## config.mk

```make
export PLATFORM = asap7
export DESIGN_NAME = arith_pipe
export DESIGN_NICKNAME = d
export VERILOG_FILES = /design/src/rtl/arith_pkg.sv /design/src/rtl/result_fifo.sv /design/src/rtl/arith_pipe.sv
export SDC_FILE = /design/constraint.sdc
export NUM_CORES = 1
export LEC_CHECK = 0
export ABC_CLOCK_PERIOD_IN_PS = 670
export BUFFER_PORTS_ARGS = -buffer_cell BUFx3_ASAP7_75t_R
export CORE_MARGIN = 0.5
export CORE_UTILIZATION = 40
export CORNER = TC
export DETAILED_ROUTE_END_ITERATION = 16
export PLACE_DENSITY = 0.63
export REMOVE_ABC_BUFFERS = 1
export SETUP_SLACK_MARGIN = 50.0
export SYNTH_ARGS = -nofsm -noshare
export SYNTH_HDL_FRONTEND = slang
export SYNTH_HIERARCHICAL = 1
export SYNTH_MINIMUM_KEEP_SIZE = 0
export SYNTH_SLANG_ARGS = --single-unit
```

## constraint.sdc

```tcl
# times in ps, capacitances in fF
create_clock -name clk -period 670 [get_ports clk]
set_input_delay 134 -clock clk [delete_from_list [all_inputs] [get_ports clk]]
set_output_delay 134 -clock clk [all_outputs]
set_load 2 [all_outputs]
```

## src/rtl/arith_pkg.sv

```systemverilog
// arith_pkg: shared types and defaults for the arith_pipe block.
//   mode_e        : operation select (ADD, SUB, SAT, ACC)
//   DEF_*         : default WIDTH / ACC_WIDTH / DEPTH
//   entry_t       : result buffer entry {result, flag} at the default width
package arith_pkg;

    localparam int DEF_WIDTH     = 8;
    localparam int DEF_ACC_WIDTH = 16;
    localparam int DEF_DEPTH     = 2;

    typedef enum logic [1:0] {
        ADD = 2'd0,
        SUB = 2'd1,
        SAT = 2'd2,
        ACC = 2'd3
    } mode_e;

    typedef struct packed {
        logic [DEF_WIDTH-1:0] result;
        logic                 flag;
    } entry_t;

endpackage

```

## src/rtl/result_fifo.sv

```systemverilog
// result_fifo: show-ahead FIFO of DEPTH entries (DEPTH a power of two).
//   clk, rst_n  : clock, synchronous active-low reset
//   push        : write push_data at the tail (ignored when full)
//   push_data   : entry to write
//   pop         : drop the head entry (ignored when empty)
//   head        : current head entry, reads '0 while empty
//   count       : number of stored entries (0..DEPTH)
module result_fifo #(
    parameter int  DEPTH   = arith_pkg::DEF_DEPTH,
    parameter type entry_t = arith_pkg::entry_t
) (
    input  logic                     clk,
    input  logic                     rst_n,
    input  logic                     push,
    input  entry_t                   push_data,
    input  logic                     pop,
    output entry_t                   head,
    output logic [$clog2(DEPTH):0]   count
);

    localparam int PW = $clog2(DEPTH);

    entry_t          mem [DEPTH];
    logic [PW-1:0]   wr_ptr;
    logic [PW-1:0]   rd_ptr;
    logic            do_push;
    logic            do_pop;

    assign do_push = push && (count < (PW+1)'(DEPTH));
    assign do_pop  = pop && (count != '0);

    // Pointers are exactly PW bits wide, so the +1 wraps modulo DEPTH.
    always_ff @(posedge clk) begin
        if (!rst_n) begin
            wr_ptr <= '0;
            rd_ptr <= '0;
            count  <= '0;
        end else begin
            if (do_push) wr_ptr <= wr_ptr + 1'b1;
            if (do_pop)  rd_ptr <= rd_ptr + 1'b1;
            case ({do_push, do_pop})
                2'b10:   count <= count + 1'b1;
                2'b01:   count <= count - 1'b1;
                default: count <= count;
            endcase
        end
    end

    // Storage needs no reset: the head is masked while empty.
    always_ff @(posedge clk) begin
        if (do_push) mem[wr_ptr] <= push_data;
    end

    assign head = (count != '0) ? mem[rd_ptr] : '0;

endmodule

```

## src/rtl/arith_pipe.sv

```systemverilog
// arith_pipe: one-beat arithmetic unit (ADD/SUB/SAT/ACC) feeding a result FIFO.
//   clk, rst_n           : clock, synchronous active-low reset
//   in_valid / in_ready  : operand beat handshake
//   op_a, op_b, mode     : unsigned operands and operation select
//   clr_acc              : clear accumulator (applied before an ACC add)
//   out_valid / out_ready: result handshake, head of the FIFO
//   result, flag         : head result and its carry/borrow/clip flag
//   acc                  : accumulator value
//   beat_count           : accepted beats, wraps at 16 bits
//
// Handshake: a beat transfers on a rising edge where valid && ready are both
// high; the producer holds its data until then. in_ready depends on the
// stored count only, so a full buffer stays not-ready in the cycle of a pop.
module arith_pipe
    import arith_pkg::*;
#(
    parameter int WIDTH     = DEF_WIDTH,
    parameter int ACC_WIDTH = DEF_ACC_WIDTH,
    parameter int DEPTH     = DEF_DEPTH
) (
    input  logic                 clk,
    input  logic                 rst_n,
    input  logic                 in_valid,
    output logic                 in_ready,
    input  logic [WIDTH-1:0]     op_a,
    input  logic [WIDTH-1:0]     op_b,
    input  mode_e                mode,
    input  logic                 clr_acc,
    output logic                 out_valid,
    input  logic                 out_ready,
    output logic [WIDTH-1:0]     result,
    output logic                 flag,
    output logic [ACC_WIDTH-1:0] acc,
    output logic [15:0]          beat_count
);

    localparam int CW = $clog2(DEPTH) + 1;

    typedef struct packed {
        logic [WIDTH-1:0] result;
        logic             flag;
    } pipe_entry_t;

    logic [CW-1:0]      count;
    logic               accept;
    logic               pop;
    logic [WIDTH:0]     sum;
    logic [WIDTH:0]     diff;
    logic [ACC_WIDTH-1:0] acc_base;
    logic [ACC_WIDTH:0] acc_sum;
    pipe_entry_t        new_entry;
    pipe_entry_t        head;

    assign in_ready  = (count < CW'(DEPTH));
    assign out_valid = (count != '0);
    assign accept    = in_valid && in_ready;
    assign pop       = out_valid && out_ready;

    // One extra bit catches carry (add) and borrow (subtract).
    assign sum  = {1'b0, op_a} + {1'b0, op_b};
    assign diff = {1'b0, op_a} - {1'b0, op_b};

    // clr_acc together with an ACC beat clears first, then adds.
    assign acc_base = clr_acc ? '0 : acc;
    assign acc_sum  = {1'b0, acc_base} + {{(ACC_WIDTH-WIDTH){1'b0}}, sum};

    always_comb begin
        new_entry.result = sum[WIDTH-1:0];
        new_entry.flag   = sum[WIDTH];
        case (mode)
            ADD: begin
                new_entry.result = sum[WIDTH-1:0];
                new_entry.flag   = sum[WIDTH];
            end
            SUB: begin
                new_entry.result = diff[WIDTH-1:0];
                new_entry.flag   = diff[WIDTH];
            end
            SAT: begin
                new_entry.result = sum[WIDTH] ? '1 : sum[WIDTH-1:0];
                new_entry.flag   = sum[WIDTH];
            end
            ACC: begin
                new_entry.result = acc_sum[WIDTH-1:0];
                new_entry.flag   = acc_sum[ACC_WIDTH];
            end
            default: begin
                new_entry.result = sum[WIDTH-1:0];
                new_entry.flag   = sum[WIDTH];
            end
        endcase
    end

    always_ff @(posedge clk) begin
        if (!rst_n) begin
            acc        <= '0;
            beat_count <= '0;
        end else begin
            if (accept && (mode == ACC)) acc <= acc_sum[ACC_WIDTH-1:0];
            else if (clr_acc)            acc <= '0;
            if (accept) beat_count <= beat_count + 16'd1;
        end
    end

    result_fifo #(
        .DEPTH   (DEPTH),
        .entry_t (pipe_entry_t)
    ) u_fifo (
        .clk       (clk),
        .rst_n     (rst_n),
        .push      (accept),
        .push_data (new_entry),
        .pop       (pop),
        .head      (head),
        .count     (count)
    );

    assign result = head.result;
    assign flag   = head.flag;

endmodule

```

==> results.ini, run 1 <==
[run_status]
outcome=complete, no violations

[placement]
pre_cts_ws_ps=13.43
place_area_um2=66.12
place_inst=633
dp_hpwl_um=882.3
portBuffers=65
gp_congestion=0.5417

[sta]
finClkSkew_ps=4.294
fin_crit_ps=591.8
setup_ws_ps=78.18
fmax_mhz=1690
finalSetupTns_ps=0
holdWs_ps=66.92
slew_headroom_pct=53.08
maxSlewViolCount=0
rsz0062_at_grt=no
min_period_over_period_pct=88.33
hold_viol_final=0
tightest_slew_ps=150.1
finalSetupViolCount=0

[synthesis]
seq_area_frac_synth_pct=26.89
syn_avg_cell_area_um2=0.1202
synth_common_cells=INVx1 (69), DFFHQNx1 (55), NAND2x1 (36)
syn_inst=496
synthDistinctLibCells=42
ys_seq_elements=55
post_synth_instance_area_um2=59.63
ys_warn_count=33
yosysTopAreaCell=DFFHQNx1
synth_area_leaders=DFFHQNx1 (27%), OA21x2 (5.8%), NAND2x1 (5.3%), INVx1 (5.1%), XNOR2x2 (4.8%)
ys.flop_type=DFFHQNx1
synth.most_common_cell=INVx1
synth.top_cell.area_share_pct=26.89
ys_async_sr_fraction_pct=0

[layout]
stdcell_area_um2=66.95
antennaDiodeCount=0
final_net_count=582
instances_no_fill=640
area_growth_pct=12.27
postLayoutCoreUtil_pct=45.35
fillers=777
layout-drive-gt1-share_pct=39.45

[floorplanning]
start_util_pct=40.39
die_x_um=13.21
die_area_um2=174.5
dieHeight_um=13.21
ios=66
rows=45
core_um2=147.6

[route]
drtIter0Drc=114
antenna_left=0
vias_per_cell=6.772
routed_wl_um=1106
routed-wl-m3_um=569
wl_m4_um=54
drc=0
vias=4334
wl_m2_um=455
first_pass_iters=3
wl_per_cell_um=1.728

[clock_tree]
ctsHoldBuffers=0
cts.sinks=55
cts_buffers=5
cts_tree=done
cts_root_buffer=BUFx4
clk_latency_ps=59
cts_setup_buffers=0
htreeDepth=2
cts_resized=0
clkSlewWorstSetupHoldPaths_ps=27
cts_buffer_depth=2

[critical_path]
critPathMaxFanout=5
end_kind=flip-flop
required_ps=727
crit_arrival_ps=649
critical-path-slowest-cell=FAx1
path_cells=BUFx3 -> AND2x2 -> FAx1 -> INVx1 -> FAx1 -> INVx1 -> FAx1 -> INVx1 -> FAx1 -> INVx1 -> FAx1 -> INVx1 -> OA31x2 -> OA211x2 -> NOR2x1 -> XNOR2x2 -> OA21x2 -> OA21x2 -> OR3x1 -> OA21x2
path_class=in -> reg
cpPeakStageDelay_ps=44
reg2reg_slack_ps=157
cp-start-kind=input pin

[global_route]
grt_pass1_wl_um=1841
grt_pass1_vias=4138
grt_max_degree=36
grtUsageTotal_pct=7.849
grt-ovfl-total=0

[hold_path]
min_path_type=reg -> reg

[flow_run]
drv_cap=0

[pwr]
p_total_uw=288.6
power_leakage_nw=59.58
power_density_nw_per_um2=4311
ir_worst_vdd_mv=1.492

[cell families after synthesis]
logic type | after synthesis | share of synthesized area [%]
buffers and inverters | 89 | 8.362
xor gates and xnor gates | 29 | 7.824
and+or+nand+nor | 182 | 28.02
AOI/OAI and AO/OA | 127 | 24.72
adders and majority gates | 14 | 4.181
DFF | 55 | 26.89
[layer usage]
| metal | part of all wire [%] | track usage, % |
|---|---|---|
| M5 | 2.4 | 1.868 |
| M2 | 41 | 18.24 |
| M4 | 4.9 | 1.269 |
| M6 | 0 | 0 |
| M7 | 0 | 0 |
| M3 | 51 | 16.41 |
[flip-flops by register name (all words and copies together), names as in the netlist, named ones only]
| register | count |
|---|---|
| acc | 16 |
| beat_count | 16 |
| u_fifo/count | 2 |
| u_fifo/mem | 18 |
| u_fifo/rd_ptr | 1 |
| u_fifo/wr_ptr | 1 |
[where the power goes]
part | internal, mW | switching, mW
logic | 0.0553 | 0.0521
clock network | 0.0226 | 0.0295
registers | 0.120 | 0.00896
total | 0.198 | 0.0906
[worst paths after layout]
path | startpoint | to | cells after the start
worst min-delay path | u_fifo/mem[1][2] | u_fifo/mem[1][2] | 2
worst max register to register | acc[0] | u_fifo/mem[1][8] | 18
worst max-delay path | op_b[0] | u_fifo/mem[1][8] | 20
worst min register to register | u_fifo/mem[1][2] | u_fifo/mem[1][2] | 2
[cell usage in the layout (no fill, tap or decap), drive strengths merged, types with 19 or more instances in the layout]
master	netlist	layout
AND2	27	27
AND3	27	27
AO21	32	32
BUF	19	73
DFFHQN	55	55
INV	70	70
NAND2	36	36
NOR2	32	32
OA21	34	34
OR3	26	26
XNOR2	19	19
[area by class of cell]
cell class / count / area (µm²) / area share [%]
clock buffer: 7 / 0.8311 / 1.241
inverter: 70 / 3.076 / 4.595
multi-input combinational: 352 / 38.61 / 57.67
sequential: 55 / 16.04 / 23.95
tap: 90 / 2.624 / 3.920
timing repair buffer: 66 / 5.774 / 8.624
[worst max-delay path, delay by kind of cell]
| family | cells | cell delay [ps] |
|---|---|---|
| fa+ha+maj | 5 | 164 |
| compound gates | 5 | 129 |
| buf+inv | 6 | 116 |
| simple gates | 3 | 65 |
| xor+xnor | 1 | 37 |
Power figures use the tool's default switching activity.
==> run 2: changes to the inputs <==
--- a/config.mk
+++ b/config.mk
@@ -11,7 +11,6 @@
 export CORE_UTILIZATION = 40
 export CORNER = TC
 export DETAILED_ROUTE_END_ITERATION = 16
-export PLACE_DENSITY = 0.63
 export REMOVE_ABC_BUFFERS = 1
 export SETUP_SLACK_MARGIN = 50.0
 export SYNTH_ARGS = -nofsm -noshare
==> run 2 against run 1 <==
Register-to-register slack better by 2 ps. Clock skew about the same. Combinational power about the same. Sequential power about the same. Clock power about the same. Global-route usage about the same. First-iteration DRC count down 52%. Total power about the same. Clock-buffer cell count up 1. Core utilization about the same. Worst setup slack better by 4.4 ps. Critical path depth unchanged. Largest power group unchanged. Highest routed layer unchanged.
==> results.ini, run 2 (synthesis gave the netlist of run 1 again) <==
[critical_path]
cp-endpoint=u_fifo/mem[1][8]  ; unchanged
cp-start-kind=input pin  ; unchanged
end_kind=flip-flop  ; unchanged
r2r.worst_path.cells=18  ; unchanged
critPathMaxFanout=5  ; unchanged
crit_start=op_b[0]  ; unchanged
timing.rr.end=u_fifo/mem[1][8]  ; unchanged
crit_arrival_ps=644  ; was 649 ps
r2r-start=acc[0]  ; unchanged
reg2reg_slack_ps=158  ; was 157 ps
required_ps=727  ; about the same
path_class=in -> reg  ; unchanged

[global_route]
grt-ovfl-total=0  ; unchanged
grt_pass1_vias=4028  ; was 4138
grt_max_degree=36  ; unchanged
grt_pass1_wl_um=1823  ; was 1841 µm
grtUsageTotal_pct=7.836  ; was 7.849%

[clock_tree]
htreeDepth=2  ; unchanged
cts.sinks=55  ; unchanged
cts_tree=done  ; unchanged
cts_buffers=5  ; unchanged
ctsHoldBuffers=0  ; unchanged
cts_buffer_depth=2  ; unchanged
cts_root_buffer=BUFx4  ; unchanged
cts_setup_buffers=0  ; unchanged
cts_resized=0  ; unchanged
clkSlewWorstSetupHoldPaths_ps=29  ; was 27 ps
clk_latency_ps=59  ; about the same

[layout]
fillers=815  ; was 777
area_growth_pct=12.32  ; was 12.27%
multi_input_area_um2=38.61  ; unchanged
layout-drive-gt1-share_pct=39.56  ; was 39.45%
final_cell_mix=INVx1 (69), BUFx3 (66), DFFHQNx1 (55)  ; unchanged
largest_register=u_fifo/mem  ; unchanged
final_net_count=582  ; unchanged
largest_register_ffs=18  ; unchanged
largestRegisters=u_fifo/mem: 18 flops, acc: 16 flops, beat_count: 16 flops  ; unchanged
ff_latch_area_um2=16.04  ; unchanged
stdcell_area_um2=66.98  ; was 66.95 µm²
antennaDiodeCount=0  ; unchanged
final_common_cell=INVx1  ; unchanged

[route]
drtIter0Drc=55  ; was 114
vias=4235  ; was 4334
wl_per_cell_um=1.725  ; was 1.728 µm
routed_wl_um=1106  ; unchanged
first_pass_iters=3  ; unchanged
antenna_left=0  ; unchanged
vias_per_cell=6.607  ; was 6.772
drc=0  ; unchanged

[sta]
min_period_over_period_pct=87.68  ; was 88.33%
fmax_mhz=1702  ; was 1690 MHz
finalSetupTns_ps=0  ; unchanged
tightest_slew_ps=148.0  ; was 150.1 ps
maxSlewViolCount=0  ; unchanged
slew_headroom_pct=53.74  ; was 53.08%
finClkSkew_ps=4.335  ; was 4.294 ps
hold_viol_final=0  ; unchanged
fin_crit_ps=587.4  ; was 591.8 ps
rsz0062_at_grt=no  ; unchanged
finalSetupViolCount=0  ; unchanged

[placement]
dp_hpwl_um=885.1  ; was 882.3 µm
portBuffers=65  ; unchanged
gp_congestion=0.5370  ; was 0.5417
place_area_um2=66.12  ; unchanged

[pwr]
ir_worst_vdd_mv=1.447  ; was 1.492 mV
power_leakage_nw=59.58  ; unchanged
p_total_uw=288.5  ; was 288.6 µW
power_density_nw_per_um2=4307  ; was 4311 nW/µm²

[flow_run]
drv_cap=0  ; unchanged

[floorplanning]
rows=45  ; unchanged
core_um2=147.6  ; unchanged
start_util_pct=40.39  ; unchanged
die_area_um2=174.5  ; unchanged
die_x_um=13.21  ; unchanged
dieHeight_um=13.21  ; unchanged
ios=66  ; unchanged

[hold_path]
min_path_type=reg -> reg  ; unchanged

[run_status]
outcome=complete, no violations  ; unchanged

==> run 2: how the worst min path moves through the flow <==
stage                      from          endpoint  slack, ps  depth (start not counted)
2_1_floorplan  u_fifo/mem[1][0]  u_fifo/mem[1][0]         66                          2
5_1_grt        u_fifo/mem[1][5]  u_fifo/mem[1][5]         69                          2
4_1_cts        u_fifo/mem[1][4]  u_fifo/mem[1][4]         67                          2
3_5_place_dp   u_fifo/mem[1][6]  u_fifo/mem[1][6]         67                          2
3_3_place_gp   u_fifo/mem[1][6]  u_fifo/mem[1][6]         67                          2
6_report       u_fifo/mem[1][4]  u_fifo/mem[1][4]         67                          2
==> run 2: layer usage <==
layer  track usage (%)  wire [µm]
M2               18.41        472
M3               15.78        541
M4               1.609         62
M5               2.081         30
M6                   0          0
M7                   0          0
==> run 2: per-stage QoR <==
step | std cells | setup WS [ps] | hold WS [ps] | utilization (%)
after floorplan | 477 | 63.13 | 66.07 | -
final | 641 | 82.56 | 66.85 | 45.37
after CTS | 641 | 81.79 | 66.93 | 45.37
after detailed placement | 633 | 18.14 | 67.44 | 44.79
after global placement | 633 | 24.56 | 67.40 | 44.79
after global routing | 641 | 58.60 | 69.18 | 45.37
==> run 2: power breakdown <==
part	switching, mW	internal (mW)	total, mW
sequential	0.00894	0.120	0.129
combinational	0.0518	0.0553	0.107
clock	0.0296	0.0228	0.0524
==> run 2: layout make-up <==
cell class / count / area share (%)
clock buffers: 8 / 1.284
flip-flops and latches: 55 / 23.94
multi-input cells: 352 / 57.64
well taps: 90 / 3.918
inverters: 70 / 4.593
repair buffers: 66 / 8.620
==> run 2: worst max-delay path, stage by stage <==
cell	delay (ps)
BUFx3	18
AND2x2	23
FAx1	42
INVx1	23
FAx1	27
INVx1	17
FAx1	22
INVx1	18
FAx1	34
INVx1	27
FAx1	36
INVx1	14
OA31x2	28
OA211x2	34
NOR2x1	13
XNOR2x2	36
OA21x2	23
OA21x2	24
OR3x1	29
OA21x2	18
==> run 3: changes to the inputs <==
--- a/config.mk
+++ b/config.mk
@@ -10,6 +10,7 @@
 export CORE_MARGIN = 0.5
 export CORE_UTILIZATION = 40
 export CORNER = TC
+export CTS_BUF_LIST = BUFx4_ASAP7_75t_R BUFx8_ASAP7_75t_R
 export DETAILED_ROUTE_END_ITERATION = 16
 export REMOVE_ABC_BUFFERS = 1
 export SETUP_SLACK_MARGIN = 50.0
==> run 3 against run 2 <==
Cell area shrank 0.13%. Critical endpoint unchanged. Combinational power is essentially flat. Clock power shrank 6.3%. Non-clock buffer count is the same. Worst setup slack lost 0.36 ps. First-iteration DRC count grew 24%. Global-route usage is essentially flat. Core utilization shrank 0.059 points. Cell count is the same. Die area is the same.
==> results.ini, run 3 (synthesis gave the netlist of run 1 again) <==
[critical_path]
critical-path-slowest-cell=FAx1  ; unchanged
r2r-start=acc[0]  ; unchanged
crit_arrival_ps=645  ; was 644 ps
crit_start=op_b[0]  ; unchanged
timing.rr.end=u_fifo/mem[1][8]  ; unchanged
r2r.worst_path.cells=18  ; unchanged
cp-endpoint=u_fifo/mem[1][8]  ; unchanged
critPathMaxFanout=5  ; unchanged
path_cells=BUFx3 -> AND2x2 -> FAx1 -> INVx1 -> FAx1 -> INVx1 -> FAx1 -> INVx1 -> FAx1 -> INVx1 -> FAx1 -> INVx1 -> OA31x2 -> OA211x2 -> NOR2x1 -> XNOR2x2 -> OA21x2 -> OA21x2 -> OR3x1 -> OA21x2  ; unchanged
cpPeakStageDelay_ps=42  ; about the same
path_class=in -> reg  ; unchanged
end_kind=flip-flop  ; unchanged
required_ps=727  ; about the same
cp-start-kind=input pin  ; unchanged
reg2reg_slack_ps=158  ; about the same

[global_route]
grt-ovfl-total=0  ; unchanged
grtUsageTotal_pct=7.868  ; was 7.836%
grt_pass1_vias=4034  ; was 4028
grt_max_degree=36  ; unchanged
grt_pass1_wl_um=1830  ; was 1823 µm
m4_usage_pct=1.609  ; unchanged
grt_util_m2_pct=18.50  ; was 18.41%
busiest_layer=M2  ; unchanged
grtUsagem3_pct=15.85  ; was 15.78%

[layout]
largest_register=u_fifo/mem  ; unchanged
final_common_cell=INVx1  ; unchanged
antennaDiodeCount=0  ; unchanged
area_growth_pct=12.18  ; was 12.32%
instances_no_fill=641  ; unchanged
largest_register_ffs=18  ; unchanged
final_cell_mix=INVx1 (69), BUFx3 (66), DFFHQNx1 (55)  ; unchanged
largestRegisters=u_fifo/mem: 18 flops, acc: 16 flops, beat_count: 16 flops  ; unchanged
final_net_count=582  ; unchanged
layout-drive-gt1-share_pct=39.56  ; unchanged
postLayoutCoreUtil_pct=45.31  ; was 45.37%
stdcell_area_um2=66.89  ; was 66.98 µm²

[clock_tree]
cts_buffer_depth=2  ; unchanged
cts_resized=0  ; unchanged
ctsHoldBuffers=0  ; unchanged
cts.sinks=55  ; unchanged
htreeDepth=2  ; unchanged
cts_tree=done  ; unchanged
clkSlewWorstSetupHoldPaths_ps=29  ; about the same
clk_latency_ps=59  ; about the same
cts_root_buffer=BUFx4  ; unchanged
cts_setup_buffers=0  ; unchanged
cts_buffers=5  ; unchanged

[run_status]
outcome=complete, no violations  ; unchanged

[sta]
tightest_slew_ps=147.4  ; was 148.0 ps
fmax_mhz=1701  ; was 1702 MHz
fin_crit_ps=587.8  ; was 587.4 ps
rsz0062_at_grt=no  ; unchanged
finClkSkew_ps=4.291  ; was 4.335 ps
finalSetupTns_ps=0  ; unchanged
maxSlewViolCount=0  ; unchanged
hold_viol_final=0  ; unchanged
setup_ws_ps=82.20  ; was 82.56 ps
slew_headroom_pct=53.92  ; was 53.74%
holdWs_ps=66.84  ; was 66.85 ps
min_period_over_period_pct=87.73  ; was 87.68%
finalSetupViolCount=0  ; unchanged

[floorplanning]
dieHeight_um=13.21  ; unchanged
die_x_um=13.21  ; unchanged
core_um2=147.6  ; unchanged
rows=45  ; unchanged
start_util_pct=40.39  ; unchanged
ios=66  ; unchanged
die_area_um2=174.5  ; unchanged

[placement]
pre_cts_ws_ps=18.14  ; unchanged
place_inst=633  ; unchanged
dp_hpwl_um=885.1  ; unchanged
portBuffers=65  ; unchanged
place_area_um2=66.12  ; unchanged
gp_congestion=0.5370  ; unchanged

[flow_run]
drv_cap=0  ; unchanged

[hold_path]
worstHoldStart=u_fifo/mem[1][4]  ; unchanged
min_path_type=reg -> reg  ; unchanged

[pwr]
p_total_uw=285.3  ; was 288.5 µW
power_density_nw_per_um2=4266  ; was 4307 nW/µm²
ir_worst_vdd_mv=1.283  ; was 1.447 mV
power_leakage_nw=59.43  ; was 59.58 nW

[route]
drtIter0Drc=68  ; was 55
wl_per_cell_um=1.732  ; was 1.725 µm
vias_per_cell=6.587  ; was 6.607
routed_wl_um=1110  ; was 1106 µm
vias=4222  ; was 4235
drc=0  ; unchanged
antenna_left=0  ; unchanged
first_pass_iters=3  ; unchanged

-- run 3: cell types whose count changed in the layout (fill, tap and decap cells not counted) --
| cell | previous run | this run |
|---|---|---|
| BUFx10 | 1 | 0 |
| BUFx4 | 5 | 7 |
| BUFx2 | 2 | 0 |
| INVx2 | 1 | 2 |
-- run 3: how the worst min path moves through the flow --
stage / slack, ps / endpoint / cells after the start
floorplan: 66 / u_fifo/mem[1][0] / 2
CTS: 67 / u_fifo/mem[1][4] / 2
global placement: 67 / u_fifo/mem[1][6] / 2
detailed placement: 67 / u_fifo/mem[1][6] / 2
finish: 67 / u_fifo/mem[1][4] / 2
global route: 69 / u_fifo/mem[1][5] / 2
-- run 3: layout make-up --
type / instances / area, µm²
repair buffers: 66 / 5.774
clock buffers: 7 / 0.7144
fillers: 814 / 80.73
clock inverters: 1 / 0.05832
inverters: 70 / 3.076
flip-flops and latches: 55 / 16.04
well taps: 90 / 2.624
multi-input cells: 352 / 38.61
-- run 3: layer usage --
metal  part of all wire [%]  routed length, µm
M4                      5.7                 63
M2                       42                470
M7                        0                  0
M6                        0                  0
M5                      2.7                 30
M3                       49                546
-- run 3: worst max-delay path, delay by kind of cell --
kind / cells / cell delay, ps
AOI/OAI and AO/OA: 5 / 129
xor gates and xnor gates: 1 / 36
adders and majority gates: 5 / 162
buffers and inverters: 6 / 116
and+or+nand+nor: 3 / 65
-- run 3: power breakdown --
group / internal (mW) / switching (mW) / total (mW)
clock network: 0.0193 / 0.0298 / 0.0491
registers: 0.120 / 0.00894 / 0.129
logic: 0.0553 / 0.0520 / 0.107
